<file path="config.mk">
export PLATFORM = asap7
export DESIGN_NAME = spi_master
export DESIGN_NICKNAME = d
export VERILOG_FILES = /design/src/rtl/spi_master.sv
export SDC_FILE = /design/constraint.sdc
export NUM_CORES = 1
export LEC_CHECK = 0
export BUFFER_PORTS_ARGS = -buffer_cell BUFx2_ASAP7_75t_R
export CAP_MARGIN = 30
export CORE_MARGIN = 2
export CORE_UTILIZATION = 53
export CORNER = TC
export DETAILED_ROUTE_END_ITERATION = 12
export PLACE_DENSITY = 0.78
export SETUP_SLACK_MARGIN = 50.0
export SLEW_MARGIN = 40
export SYNTH_ARGS = -nofsm -noshare
export SYNTH_HDL_FRONTEND = slang
export SYNTH_SLANG_ARGS = --single-unit
export TNS_END_PERCENT = 10
</file>
<file path="constraint.sdc">
# times in ps, capacitances in fF
create_clock -name clk -period 710 [get_ports clk]
set_input_delay 71 -clock clk [delete_from_list [all_inputs] [get_ports clk]]
set_output_delay 71 -clock clk [all_outputs]
set_load 10 [all_outputs]
</file>
<file path="src/rtl/spi_master.sv">
// SPI master: turns one command word into a complete slave frame and, for
// read-data frames, collects the slave's reply byte from MISO. The slave
// shares clk, so the master only drives MOSI/SS_n and samples MISO.
//
// END is the closing cycle of a frame. It is the last cycle with SS_n low
// and carries command bit 0 on MOSI (or MISO reply bit 0 on a read-data
// frame). SS_n release, done, rd_valid and the rd_data update all register
// on the edge that leaves END. The single SS_n-high cycle that follows is
// therefore already IDLE with cmd_ready high, and the next word can be
// accepted 13 edges after the previous one.
module spi_master #(
  parameter int ADDR_SIZE = 8,
  parameter int RD_LAT    = 3
) (
  input  logic                 clk,
  input  logic                 rst,
  input  logic                 cmd_valid,
  output logic                 cmd_ready,
  input  logic [ADDR_SIZE+1:0] cmd_data,
  input  logic                 MISO,
  output logic                 MOSI,
  output logic                 SS_n,
  output logic [ADDR_SIZE-1:0] rd_data,
  output logic                 rd_valid,
  output logic                 done
);

  localparam int W    = ADDR_SIZE + 2;
  localparam int CMAX = (W > RD_LAT) ? W : RD_LAT;
  localparam int CW   = $clog2(CMAX + 1);

  typedef enum logic [2:0] {
    ST_IDLE, ST_SEL, ST_CMD, ST_SHIFT, ST_WAIT, ST_RECV, ST_END
  } state_t;

  state_t                 state_q, state_d;
  logic [CW-1:0]          cnt_q, cnt_d;
  logic [W-2:0]           sh_q, sh_d;        // bits still to go out after MOSI
  logic [ADDR_SIZE-2:0]   rx_q, rx_d;        // reply bits gathered in RECV
  logic                   rd_frame_q, rd_frame_d;
  logic                   mosi_q, mosi_d;
  logic                   ss_n_q, ss_n_d;
  logic [ADDR_SIZE-1:0]   rd_data_q, rd_data_d;
  logic                   rd_valid_q, rd_valid_d;
  logic                   done_q, done_d;

  assign cmd_ready = (state_q == ST_IDLE) && !rst;
  assign MOSI      = mosi_q;
  assign SS_n      = ss_n_q;
  assign rd_data   = rd_data_q;
  assign rd_valid  = rd_valid_q;
  assign done      = done_q;

  // Next-state and registered-output logic for the frame sequencer
  always_comb begin
    state_d    = state_q;
    cnt_d      = cnt_q;
    sh_d       = sh_q;
    rx_d       = rx_q;
    rd_frame_d = rd_frame_q;
    mosi_d     = mosi_q;
    ss_n_d     = ss_n_q;
    rd_data_d  = rd_data_q;
    rd_valid_d = 1'b0;
    done_d     = 1'b0;

    unique case (state_q)
      ST_IDLE: begin
        ss_n_d = 1'b1;
        mosi_d = 1'b0;
        cnt_d  = '0;
        if (cmd_valid && cmd_ready) begin
          sh_d       = cmd_data[W-2:0];
          mosi_d     = cmd_data[W-1];
          ss_n_d     = 1'b0;
          rd_frame_d = &cmd_data[W-1:W-2];
          state_d    = ST_SEL;
        end
      end
      ST_SEL: state_d = ST_CMD;
      ST_CMD: begin
        cnt_d   = '0;
        state_d = ST_SHIFT;
      end
      ST_SHIFT: begin
        if (cnt_q == CW'(W - 1)) begin
          // Only read-data frames get here: bit 0 has just been captured.
          mosi_d  = 1'b0;
          cnt_d   = '0;
          state_d = ST_WAIT;
        end else begin
          mosi_d = sh_q[W-2];
          sh_d   = {sh_q[W-3:0], 1'b0};
          cnt_d  = cnt_q + CW'(1);
          if (cnt_q == CW'(W - 2) && !rd_frame_q) begin
            state_d = ST_END;
          end
        end
      end
      ST_WAIT: begin
        if (cnt_q == CW'(RD_LAT - 2)) begin
          cnt_d   = '0;
          state_d = ST_RECV;
        end else begin
          cnt_d = cnt_q + CW'(1);
        end
      end
      ST_RECV: begin
        rx_d = {rx_q[ADDR_SIZE-3:0], MISO};
        if (cnt_q == CW'(ADDR_SIZE - 2)) begin
          state_d = ST_END;
        end else begin
          cnt_d = cnt_q + CW'(1);
        end
      end
      ST_END: begin
        state_d = ST_IDLE;
        ss_n_d  = 1'b1;
        mosi_d  = 1'b0;
        done_d  = 1'b1;
        cnt_d   = '0;
        if (rd_frame_q) begin
          rd_data_d  = {rx_q, MISO};
          rd_valid_d = 1'b1;
        end
      end
      default: state_d = ST_IDLE;
    endcase
  end

  // State and output registers with synchronous reset; reset abandons a frame
  always_ff @(posedge clk) begin
    if (rst) begin
      state_q    <= ST_IDLE;
      cnt_q      <= '0;
      sh_q       <= '0;
      rx_q       <= '0;
      rd_frame_q <= 1'b0;
      mosi_q     <= 1'b0;
      ss_n_q     <= 1'b1;
      rd_data_q  <= '0;
      rd_valid_q <= 1'b0;
      done_q     <= 1'b0;
    end else begin
      state_q    <= state_d;
      cnt_q      <= cnt_d;
      sh_q       <= sh_d;
      rx_q       <= rx_d;
      rd_frame_q <= rd_frame_d;
      mosi_q     <= mosi_d;
      ss_n_q     <= ss_n_d;
      rd_data_q  <= rd_data_d;
      rd_valid_q <= rd_valid_d;
      done_q     <= done_d;
    end
  end

endmodule
</file>
# After elaboration in Yosys (flattened, before gate mapping)
# Index checks and enable logic that the tools add are counted.
# word_totals
ff_bits,36
inputBits,14
# classes
n_addsub,1
eq_ne,16
mux,20
bitwise_logic,1
reduce_logical,18
# ops
cell,n
$mux 9,2
$pmux 3 s6,1
$pmux 9 s2,1
$pmux 4 s4,1
$mux 3,5
$mux 4,3
$eq 3x3->1 const B,3
$eq 4x4->1 const B,2
$ne 2x2->1 const B,4
$reduce_and 2->1,4
$eq 3x2->1 const B,2
$mux 1,5
$add 4x1->4 const B,1
$eq 4x1->1 const B,1
$eq 4x3->1 const B,1
$reduce_and 4->1,1
$reduce_bool 2->1,2
$reduce_bool 4->1,1
$eq 3x1->1 const B,1
$logic_and 1x1->1,3
$logic_not 3->1,1
$ne 3x3->1 const B,1
$pmux 1 s3,1
$reduce_and 3->1,1
7 further kinds,8

# Depth between registers and ports, before layout
# Gate-level depths: netlist of the first run.
# logic_depth
word_depth,5
depth_mapped,7
mapped_depth_nobuf,5

# Worst setup path before layout of the first run
# No wires, ideal clock.
# synth_timing
kind,input to output
startpoint,input rst
endpoint,output cmd_ready
arrival_time_ps,198.5
setup_slack_ps,440.5
cell_stages,4
path_cell_list,BUFx6f > INVx3 > BUFx2 > AND4x1
# synth_between
elab_chain_cells,2
# synth_rtl
element,line,text
from (decl),16,"input logic rst,"
$logic_not 1->1,47,assign cmd_ready = (state_q == ST_IDLE) && !rst;
$logic_and 1x1->1,47,
to (decl),18,"output logic cmd_ready,"
# Every way passes these cells.

# Worst setup path in the final report of the first run
# layout_timing
startpoint,register state_q[2]
endpoint,register cnt_q[1]
# layout_between
elab_chain_cells,4
# layout_rtl
element,line,text
from (decl),36,"state_t state_q, state_d;"
from (signal assigned),145,state_q <= state_d;
$eq 3x3->1 (tied with other cells),67,unique case (state_q)
$reduce_or 3->1 (no line),--,
$reduce_bool 4->1 (no line),--,
$reduce_and 2->1 (no line),--,
to (signal assigned),146,cnt_q <= cnt_d;
to (decl),37,"logic [CW-1:0] cnt_q, cnt_d;"
# Several ways; a longest one is shown, not always the timed one.
# A chain may end at the register's enable or synchronous reset.

==> flow_summary_export.csv, run 1 <==
group,metric,value,unit
outcome,outcome,"completed",
power_and_ir_drop,power,202,uW
critical_path,crit_slowest_cell,"DFFHQNx1",
final_layout,antenna_cells,0,
clocking,root_buffer,"BUFx2",
clocking,cts_tree,"built",
global_route,grt_pass1_vias,1633,
power_and_ir_drop,powerDensity,6770,nW/um^2
synthesis,ys_seq_area_share,39.3,%
floorplanning,die_w,11.1,um
clocking,cts_resized,0,
final_layout,drive_gt1_share,34.8,%
synthesis,ys.flop_type,"DFFHQNx1",
synthesis,ys_types,32,
placement,dp_hpwl,333,um
timing,hold_viol_final,0,
timing,worst_pin_slew,170,ps
synthesis,synthAdderAreaFrac,0,%
synthesis,synth-compound-area-share,29.4,%
power_and_ir_drop,peakVddDrop,1.26,mV
power_and_ir_drop,p_int,130,uW
global_route,grt_usage,4.70,%
routing,viasPerCell,6.75,
routing,wl_per_cell,1.67,um
routing,vias,1850,
floorplanning,dieArea,123,sq um
routing,drt_iter0_markers,96,
power_and_ir_drop,power_frac_comb,33.4,%
placement,place.gp.congestion,0.522,
power_and_ir_drop,seq_power_share,44.0,%
timing,setup_tns,0,ps
floorplanning,core-area,47.4,sq um
timing,fin_skew,4.77,ps
power_and_ir_drop,p_sw,71.8,uW
clocking,htree_levels,2,
final_layout,nNetsFinal,237,
critical_path,startpoint_type,"flop",
job,max_cap_viol_count,0,
floorplanning,rows,25,
placement,port_buffers,26,
timing,slew-limit-headroom,47.0,%
global_route,grt_max_degree,26,
global_route,grt_pass1_wl,759,um
clocking,cts_sinks,36,
critical_path,path_max_fanout,21,
min_path,hp-class,"in2reg",
power_and_ir_drop,p_leak,0.0262,uW
timing,setup_viol,0,
routing,drt-pass1-iter-count,3,
final_layout,multiInputGateArea,13.7,sq um
final_layout,final_cell_mix,"DFFHQNx1 (36), BUFx2 (32), NAND2x1 (29), OA211x2 (27), INVx1 (23)",
clocking,cts_setup_buffers,0,
synthesis,synth_comb_area_leader,"compound AO/OA/AOI/OAI gates",
floorplanning,ios,27,
clocking,clk_latency,53,ps
critical_path,max_stage_delay,96,ps
final_layout,mostFrequentLayoutCell,"DFFHQNx1",
synthesis,async_flop_share,0,%
clocking,cts_made_buffers,5,
synthesis,synth_warnings,1,
critical_path,critPathCaptureType,"flop",
critical_path,critPathKind,"reg2reg",
routing,drt_wl_total,457,um
synthesis,synth_xor_area_share,0,%
floorplanning,die_h,11.1,um
floorplanning,start_util,56.3,%
clocking,cts.clk_slew.worst_paths,35,ps
timing,rsz0062_at_grt,"false",
synthesis,synth-simple-area-share,21.8,%
synthesis,synth_area,26.7,sq um
timing,max_freq,2800,MHz
timing,maxSlewViolCount,0,
critical_path,cp.arrival,395,ps
synthesis,ys_ff_latch,36,
timing,min_period,358,ps
global_route,overflow,0,
clocking,clk_path_buf_depth,2,
final_layout,area_growth,11.5,%
synthesis,syn-instance-count,205,
clocking,ctsHoldBuffers,0,
routing,drc_errors,0,
routing,antenna_left,0,
timing,final.period_utilization,50.4,%
critical_path,crit_path_cell_trace,"INVx2 > OR3x1 > AND2x2 > OR5x1 > AOI21x1",
final_layout,fillers,262,
final_layout,regArea,10.5,sq um
synthesis,syn_area_per_cell,0.130,sq um
synthesis,synth_nets,219,
critical_path,critPathRequiredTime,748,ps
power_and_ir_drop,p_clk_share,22.6,%
power_and_ir_drop,p_sw_share,35.6,%
[metal layers]
layer  up-vias  global-route usage, %  wire length, um
M2         973                   10.6              189
M6           0                      0                0
M5           0                   1.64               15
M3         104                   8.19              202
M7           -                      0                0
M1         755                      -                -
M4          18                   2.67               49
[cell families after synthesis]
family | after synthesis
and+or+nand+nor | 63
buffers and inverters | 42
DFF | 36
AOI/OAI and AO/OA | 64
[synth_stat cells (2+ instances only)]
| cell | instances | area share, % |
|---|---|---|
| OA211x2 | 27 | 12 |
| NAND2x1 | 29 | 9.5 |
| OR5x1 | 3 | 1.3 |
| INVx2 | 3 | 0.66 |
| OR2x2 | 2 | 0.66 |
| OR3x1 | 8 | 2.6 |
| AO32x1 | 3 | 1.3 |
| AOI22x1 | 2 | 1.1 |
| DFFHQNx1 | 36 | 39 |
| BUFx3 | 4 | 1.3 |
| AOI21x1 | 6 | 2.6 |
| OAI21x1 | 3 | 1.3 |
| OA21x2 | 5 | 1.9 |
| AO21x1 | 7 | 2.3 |
| AND2x2 | 4 | 1.3 |
| BUFx2 | 9 | 2.5 |
| OR4x1 | 2 | 0.76 |
| AND3x1 | 7 | 2.3 |
| NOR2x1 | 3 | 0.98 |
| AOI211x1 | 8 | 5.2 |
| INVx1 | 23 | 3.8 |
[cell type report]
type                            instances  area share [%]
Multi-Input combinational cell        127            45.9
Sequential cell                        36            35.3
Inverter                               27            4.21
Tap cell                               50            4.90
Timing Repair Buffer                   26            6.37
Clock buffer                            8            3.33
[power groups by stage]
stage | registers (uW) | clock network [uW] | logic (uW)
after floorplan | 84.4 | 0 | 69.5
after global placement | 91.4 | 0 | 67.2
after detailed placement | 91.5 | 0 | 67.3
after CTS | 88.7 | 46.0 | 67.6
after global routing | 89.5 | 47.7 | 70.7
final | 88.8 | 45.5 | 67.4
[final timing paths]
check             startpoint        to  slack, ps  cells past startpoint
hold / removal          MISO   rx_q[0]         47                      2
hold reg to reg      sh_q[2]   sh_q[2]         56                      1
setup / recovery  state_q[2]  cnt_q[1]        352                      5
setup reg to reg  state_q[2]  cnt_q[1]        352                      5
[worst max-delay path, delay by kind of cell, from the launching register on]
family          cells  cell delay [ps]
simple gates        3              193
buf+inv             1               33
flops               1               96
compound gates      1               13
[sequential cells by signal, indices dropped and copies added (netlist names)]
register    count
state_q         3
done            1
SS_n            1
MOSI            1
rd_valid        1
cnt_q           4
rx_q            7
rd_data         8
rd_frame_q      1
sh_q            9
[per-stage QoR]
stage               hold slack (ps)  util (%)  area (sq um)  worst slack, ps  std cells
floorplan                      55.4         -          26.7              441        205
global placement               57.2      60.7          28.8              366        266
detailed placement             57.2      60.7          28.8              362        266
CTS                            45.7      62.8          29.8              354        274
global route                   42.8      62.8          29.8              341        274
finish                         46.6      62.8          29.8              352        274
(Power assumes the default switching activity.)
==> run 2, diff against run 1 <==
--- a/config.mk
+++ b/config.mk
@@ -8,10 +8,10 @@
 export BUFFER_PORTS_ARGS = -buffer_cell BUFx2_ASAP7_75t_R
 export CAP_MARGIN = 30
 export CORE_MARGIN = 2
-export CORE_UTILIZATION = 53
+export CORE_UTILIZATION = 52
 export CORNER = TC
 export DETAILED_ROUTE_END_ITERATION = 12
-export PLACE_DENSITY = 0.78
+export PLACE_DENSITY = 0.79
 export SETUP_SLACK_MARGIN = 50.0
 export SLEW_MARGIN = 40
 export SYNTH_ARGS = -nofsm -noshare
==> constraint.sdc (replaced) <==
# times in ps, capacitances in fF
create_clock -name clk -period 327 [get_ports clk]
set_input_delay 32.7 -clock clk [delete_from_list [all_inputs] [get_ports clk]]
set_output_delay 32.7 -clock clk [all_outputs]
set_load 10 [all_outputs]
==> run 2 against run 1 <==
Against the previous run: clock power up 140%; critical path depth down 2; largest cell class unchanged; critical endpoint is now cmd_ready; via count unchanged; highest routed layer unchanged.
==> flow_summary_export.csv, run 2 (same netlist as run 1, synthesis figures left out) <==
group,metric,value,unit
final_layout,area_growth,15.1,%
floorplanning,dieArea,125,sq um
clocking,root_buffer,"BUFx2",
timing,slew-limit-headroom,61.6,%
routing,antenna_left,0,
global_route,grt_pass1_wl,790,um
critical_path,crit_slowest_cell,"DFFHQNx2",
floorplanning,ios,27,
placement,postPlaceCellArea,29.4,sq um
routing,viasPerCell,6.54,
timing,fin_skew,4.53,ps
clocking,htree_levels,2,
routing,vias,1850,
min_path,hp-class,"in2reg",
placement,place.gp.congestion,0.513,
floorplanning,die_w,11.2,um
timing,hold_viol_final,0,
routing,drt-pass1-iter-count,4,
routing,dr_wl_m4,49,um
power_and_ir_drop,powerDensity,15000,nW/um^2
critical_path,setup.worst_path.end,"cmd_ready",
floorplanning,rows,25,
final_layout,nNetsFinal,246,
critical_path,crit_path_cell_trace,"BUFx6f > AND4x1 > BUFx2",
critical_path,critPathRequiredTime,294,ps
clocking,clk_latency,54,ps
clocking,cts_tree,"built",
power_and_ir_drop,power,461,uW
critical_path,cp.arrival,237,ps
timing,max_freq,3710,MHz
routing,drt_iter0_markers,84,
timing,worst_pin_slew,123,ps
placement,dp_hpwl,339,um
final_layout,fillers,263,
floorplanning,die_h,11.2,um
placement,port_buffers,26,
critical_path,path_max_fanout,9,
timing,whs,6.93,ps
power_and_ir_drop,peakVddDrop,3.34,mV
global_route,grt_pass1_vias,1718,
critical_path,critPathCaptureType,"output port",
routing,top_layer_used,"M5",
critical_path,rr_worst_depth,5,
timing,min_period,270,ps
global_route,grt_usage,4.76,%
final_layout,final_cell_mix,"DFFHQNx1 (35), BUFx2 (31), NAND2x1 (29), OA211x2 (27), INVx1 (23)",
timing,rsz0062_at_grt,"true",
final_layout,postLayoutCoreUtil,64.3,%
final_layout,mostFrequentLayoutCell,"DFFHQNx1",
timing,setup_viol,0,
critical_path,max_stage_delay,82,ps
final_layout,antenna_cells,0,
critical_path,r2r_slack,61,ps
routing,m3_wirelength,212,um
critical_path,rr_endpoint,"sh_q[3]",
final_layout,drive_gt1_share,37.8,%
routing,wl_per_cell,1.65,um
global_route,grt_max_degree,25,
clocking,cts_sinks,36,
job,max_cap_viol_count,0,
floorplanning,core-area,47.7,sq um
clocking,clk_path_buf_depth,2,
routing,drc_errors,0,
critical_path,timing.rr.start,"state_q[0]",
critical_path,crit_start,"state_q[0]",
clocking,cts_made_buffers,5,
routing,drt_wl_total,466,um
final_layout,final_cell_area,30.7,sq um
critical_path,critPathKind,"reg2out",
critical_path,startpoint_type,"flop",
routing,wl_m2,189,um
timing,final.period_utilization,82.5,%
timing,setup_tns,0,ps
outcome,outcome,"completed",
clocking,cts.clk_slew.worst_paths,36,ps
timing,maxSlewViolCount,0,
floorplanning,start_util,55.9,%
final_layout,largest_reg_flops,9,
final_layout,top_register,"sh_q",
min_path,min_path_cells,2,
power_and_ir_drop,p_leak,0.0279,uW
global_route,overflow,0,
==> run 2: worst max-delay path, delay by kind of cell (launching register included) <==
family,cells,cell delay (ps)
flops,1,82
buf+inv,2,69
simple gates,1,31
==> run 2: cell type report <==
cell class              count  area (sq um)  area share, %
clock buffers               7          1.01           3.27
well taps                  50          1.46           4.75
clock inverters             1        0.0729          0.237
repair buffers             35          2.74           8.92
multi-input cells         127          13.7           44.5
flip-flops and latches     36          10.5           34.2
inverters                  27          1.25           4.08
==> run 2: worst min-delay path by stage <==
stage / startpoint / endpoint
2_1_floorplan: rst / sh_q[8]
3_3_place_gp: sh_q[7] / sh_q[7]
3_5_place_dp: sh_q[6] / sh_q[6]
4_1_cts: MISO / rx_q[0]
5_1_grt: MISO / rx_q[0]
6_report: MISO / rx_q[0]
==> run 2: where the power goes <==
part	internal, uW	switching [uW]
Sequential	163	18.2
Clock	59.8	47.8
Combinational	75.1	96.8
Total	298	163
==> run 2: repair_timing <==
item | CTS | global route
resized for setup | 1 | 0
setup buffers | 0 | 3
setup endpoints to repair | 1 | 2
hold buffers | 0 | 0
==> run 2: metrics by stage <==
stage | std cells | setup slack (ps)
after CTS | 280 | 56.5
after floorplan | 205 | 75.2
after detailed placement | 272 | 55.5
final | 283 | 57.1
after global placement | 272 | 57.1
after global routing | 283 | 49.1
==> run 2: per-layer routing <==
layer	GRT usage (%)	vias to the layer above
M5	1.59	0
M7	0	-
M6	0	0
M3	8.55	88
M4	2.39	16
M2	10.7	973
M1	-	773
==> run 3, diff against run 2 <==
--- a/config.mk
+++ b/config.mk
@@ -5,6 +5,7 @@
 export SDC_FILE = /design/constraint.sdc
 export NUM_CORES = 1
 export LEC_CHECK = 0
+export ABC_AREA = 1
 export BUFFER_PORTS_ARGS = -buffer_cell BUFx2_ASAP7_75t_R
 export CAP_MARGIN = 30
 export CORE_MARGIN = 2
==> constraint.sdc (replaced) <==
# times in ps, capacitances in fF
create_clock -name clk -period 245 [get_ports clk]
set_input_delay 24.5 -clock clk [delete_from_list [all_inputs] [get_ports clk]]
set_output_delay 24.5 -clock clk [all_outputs]
set_load 10 [all_outputs]
==> run 3 against run 2 <==
Against the previous run: the flow now finishes with violations (setup timing); setup slack got worse by 58 ps; global-route usage about the same; combinational power increased by 62%; hold slack got worse by 2.3 ps; sequential power increased by 27%; sequential cell count unchanged; first-iteration DRC count decreased by 70%; largest power group is now combinational cells; core utilization increased by 4.7 points; clock power increased by 31%.
==> flow_summary_export.csv, run 3 <==
group,metric,value,unit
outcome,outcome,"finished, violations left",
outcome,violations,"setup timing",
placement,place.gp.congestion,0.531,
clocking,clk_latency,54,ps
final_layout,fillers,259,
timing,worst_pin_slew,89.4,ps
critical_path,critPathRequiredTime,221,ps
synthesis,ys.flop_type,"DFFHQNx1",
critical_path,critPathCaptureType,"output port",
power_and_ir_drop,p_leak,0.0353,uW
timing,slew-limit-headroom,72.1,%
job,max_cap_viol_count,0,
critical_path,path_max_fanout,3,
synthesis,synth_most_common_cell,"DFFHQNx1",
critical_path,crit_slowest_cell,"DFFHQNx1",
clocking,cts_sinks,36,
synthesis,yosys.area.top_type_share,37.0,%
critical_path,startpoint_type,"flop",
global_route,grt_usage,4.75,%
routing,antenna_left,0,
clocking,htree_levels,2,
final_layout,finalNonFillerCells,330,
final_layout,antenna_cells,0,
routing,drc_errors,0,
routing,drt-pass1-iter-count,3,
final_layout,final_cell_mix,"DFFHQNx1 (35), BUFx2 (31), NAND2x1 (27)",
min_path,hp-class,"in2reg",
floorplanning,rows,26,
timing,maxSlewViolCount,0,
timing,setup_viol,1,
placement,port_buffers,26,
synthesis,ys_ff_latch,36,
timing,final.period_utilization,101,%
routing,vias,1910,
timing,hold_viol_final,0,
clocking,cts_tree,"built",
synthesis,async_flop_share,0,%
synthesis,syn-instance-count,223,
global_route,overflow,0,
power_and_ir_drop,peakVddDrop,4.59,mV
floorplanning,ios,27,
critical_path,cp.arrival,222,ps
timing,fin_skew,5.86,ps
timing,min_period,246,ps
critical_path,max_stage_delay,67,ps
synthesis,ys_types,26,
clocking,cts_made_buffers,5,
floorplanning,die_h,11.4,um
routing,drt_iter0_markers,25,
final_layout,area_growth,24.6,%
routing,viasPerCell,5.79,
critical_path,timing.critical_path.buf_inv,2,
global_route,grt_pass1_wl,787,um
placement,place_inst,313,
critical_path,critPathKind,"reg2out",
final_layout,nNetsFinal,291,
routing,drt_wl_total,478,um
final_layout,mostFrequentLayoutCell,"DFFHQNx1",
synthesis,synth_warnings,1,
synthesis,synth_area_leaders,"DFFHQNx1 (37%), AOI21x1 (9.5%), NAND2x1 (8.6%)",
critical_path,critPathTopFamily,"flip-flops",
floorplanning,start_util,55.4,%
synthesis,netlist_top_cells_count,"DFFHQNx1 (36), NAND2x1 (28), INVx1 (25), NOR2x1 (24), AOI21x1 (23)",
clocking,root_buffer,"BUFx2",
clocking,clk_path_buf_depth,2,
timing,max_freq,4060,MHz
final_layout,largest_reg_flops,9,
placement,dp_hpwl,369,um
synthesis,synth_nets,237,
timing,setup_ws,-1.28,ps
timing,whs,4.67,ps
synthesis,syn_area_per_cell,0.127,sq um
synthesis,synth_area,28.4,sq um
final_layout,top_register,"sh_q",
final_layout,drive_gt1_share,39.9,%
routing,wl_per_cell,1.45,um
critical_path,crit_path_cell_trace,"BUFx3 > NAND2x2 > NOR2x2 > AND2x4 > BUFx12f",
floorplanning,dieArea,130,sq um
floorplanning,core-area,51.2,sq um
power_and_ir_drop,powerDensity,18400,nW/um^2
clocking,cts.clk_slew.worst_paths,38,ps
global_route,grt_max_degree,24,
global_route,grt_pass1_vias,1778,
floorplanning,die_w,11.4,um
synthesis,yosysTopAreaCell,"DFFHQNx1",
synthesis,ys_seq_area_share,37.0,%
timing,rsz0062_at_grt,"true",
run 3: changes by cell type in the layout (fill, tap and decap cells not counted), sizes merged, moves of 5 or more:
cell,change
AOI211,-7
OA21,+7
BUF,+22
AOI21,+17
NOR2,+25
NAND3,+5
OA211,-19
OR3,-6
AO21,+10
INV,+5
run 3: path summary, 6_finish.rpt:
path	from	endpoint	slack (ps)	cells after the start
max	state_q[1]	cmd_ready	-1	5
min	cmd_data[3]	sh_q[3]	5	3
min reg2reg	rx_q[6]	rx_q[6]	54	1
max reg2reg	state_q[1]	sh_q[1]	6	6
run 3: per-stage QoR:
stage / total power, uW / setup TNS [ps] / worst slack, ps / area [sq um] / utilization, %
6_report: 649 / -1.28 / -1.28 / 35.3 / 69.0
5_1_grt: 668 / -17.0 / -8.78 / 35.3 / 69.0
4_1_cts: 644 / -0.0488 / -0.0488 / 34.8 / 68.1
3_5_place_dp: 488 / -46.5 / -6.81 / 32.7 / 63.9
3_3_place_gp: 486 / -8.80 / -1.60 / 32.7 / 63.9
2_1_floorplan: 438 / -11.1 / -3.23 / 28.4 / -
run 3: area by class of cell:
cell class              count  area, sq um  area share, %
clock inverters             1       0.0729          0.206
flip-flops and latches     36         10.5           29.8
clock buffers               7         1.01           2.85
multi-input cells         145         15.5           43.9
well taps                  52         1.52           4.29
inverters                  32         1.56           4.42
repair buffers             57         5.16           14.6
run 3: routing by layer:
metal  routed length [um]  track usage [%]  vias up
M1                      -                -      827
M7                      0                0        -
M6                      0                0        0
M2                    203             10.6     1002
M5                     14             1.47        0
M4                     44             2.12       14
M3                    215             8.93       67
run 3: cells by family (layout without fill, tap and decap cells):
logic type	after synthesis	after routing	synth area share (%)
flip-flops	36	36	37.0
buffers and inverters	43	97	10.3
XOR/XNOR	2	2	1.13
AND/OR/NAND/NOR	77	78	26.6
AO/OA/AOI/OAI	65	65	24.9
run 3: report_power, final:
group | switching, uW | internal, uW | total [uW]
registers | 17.8 | 211 | 229
clock network | 61.0 | 79.8 | 141
logic | 151 | 128 | 279
total | 230 | 419 | 649
run 3: repair_timing:
item	4_1_cts	5_1_grt
endpoints found under the hold margin	2	2
setup buffers	3	1
hold buffers	2	2
pin swaps	18	15
setup endpoints to repair	36	40
gates cloned	1	0
resized for setup	13	7
run 3: worst register-to-register path, stage delays in order, from the launching register on:
cell and delay (ps):
DFFHQNx1 68, INVx2 14, NAND3x1 42, NOR2x2 40
NOR2x2 36, AOI21x1 17, OA21x2 22
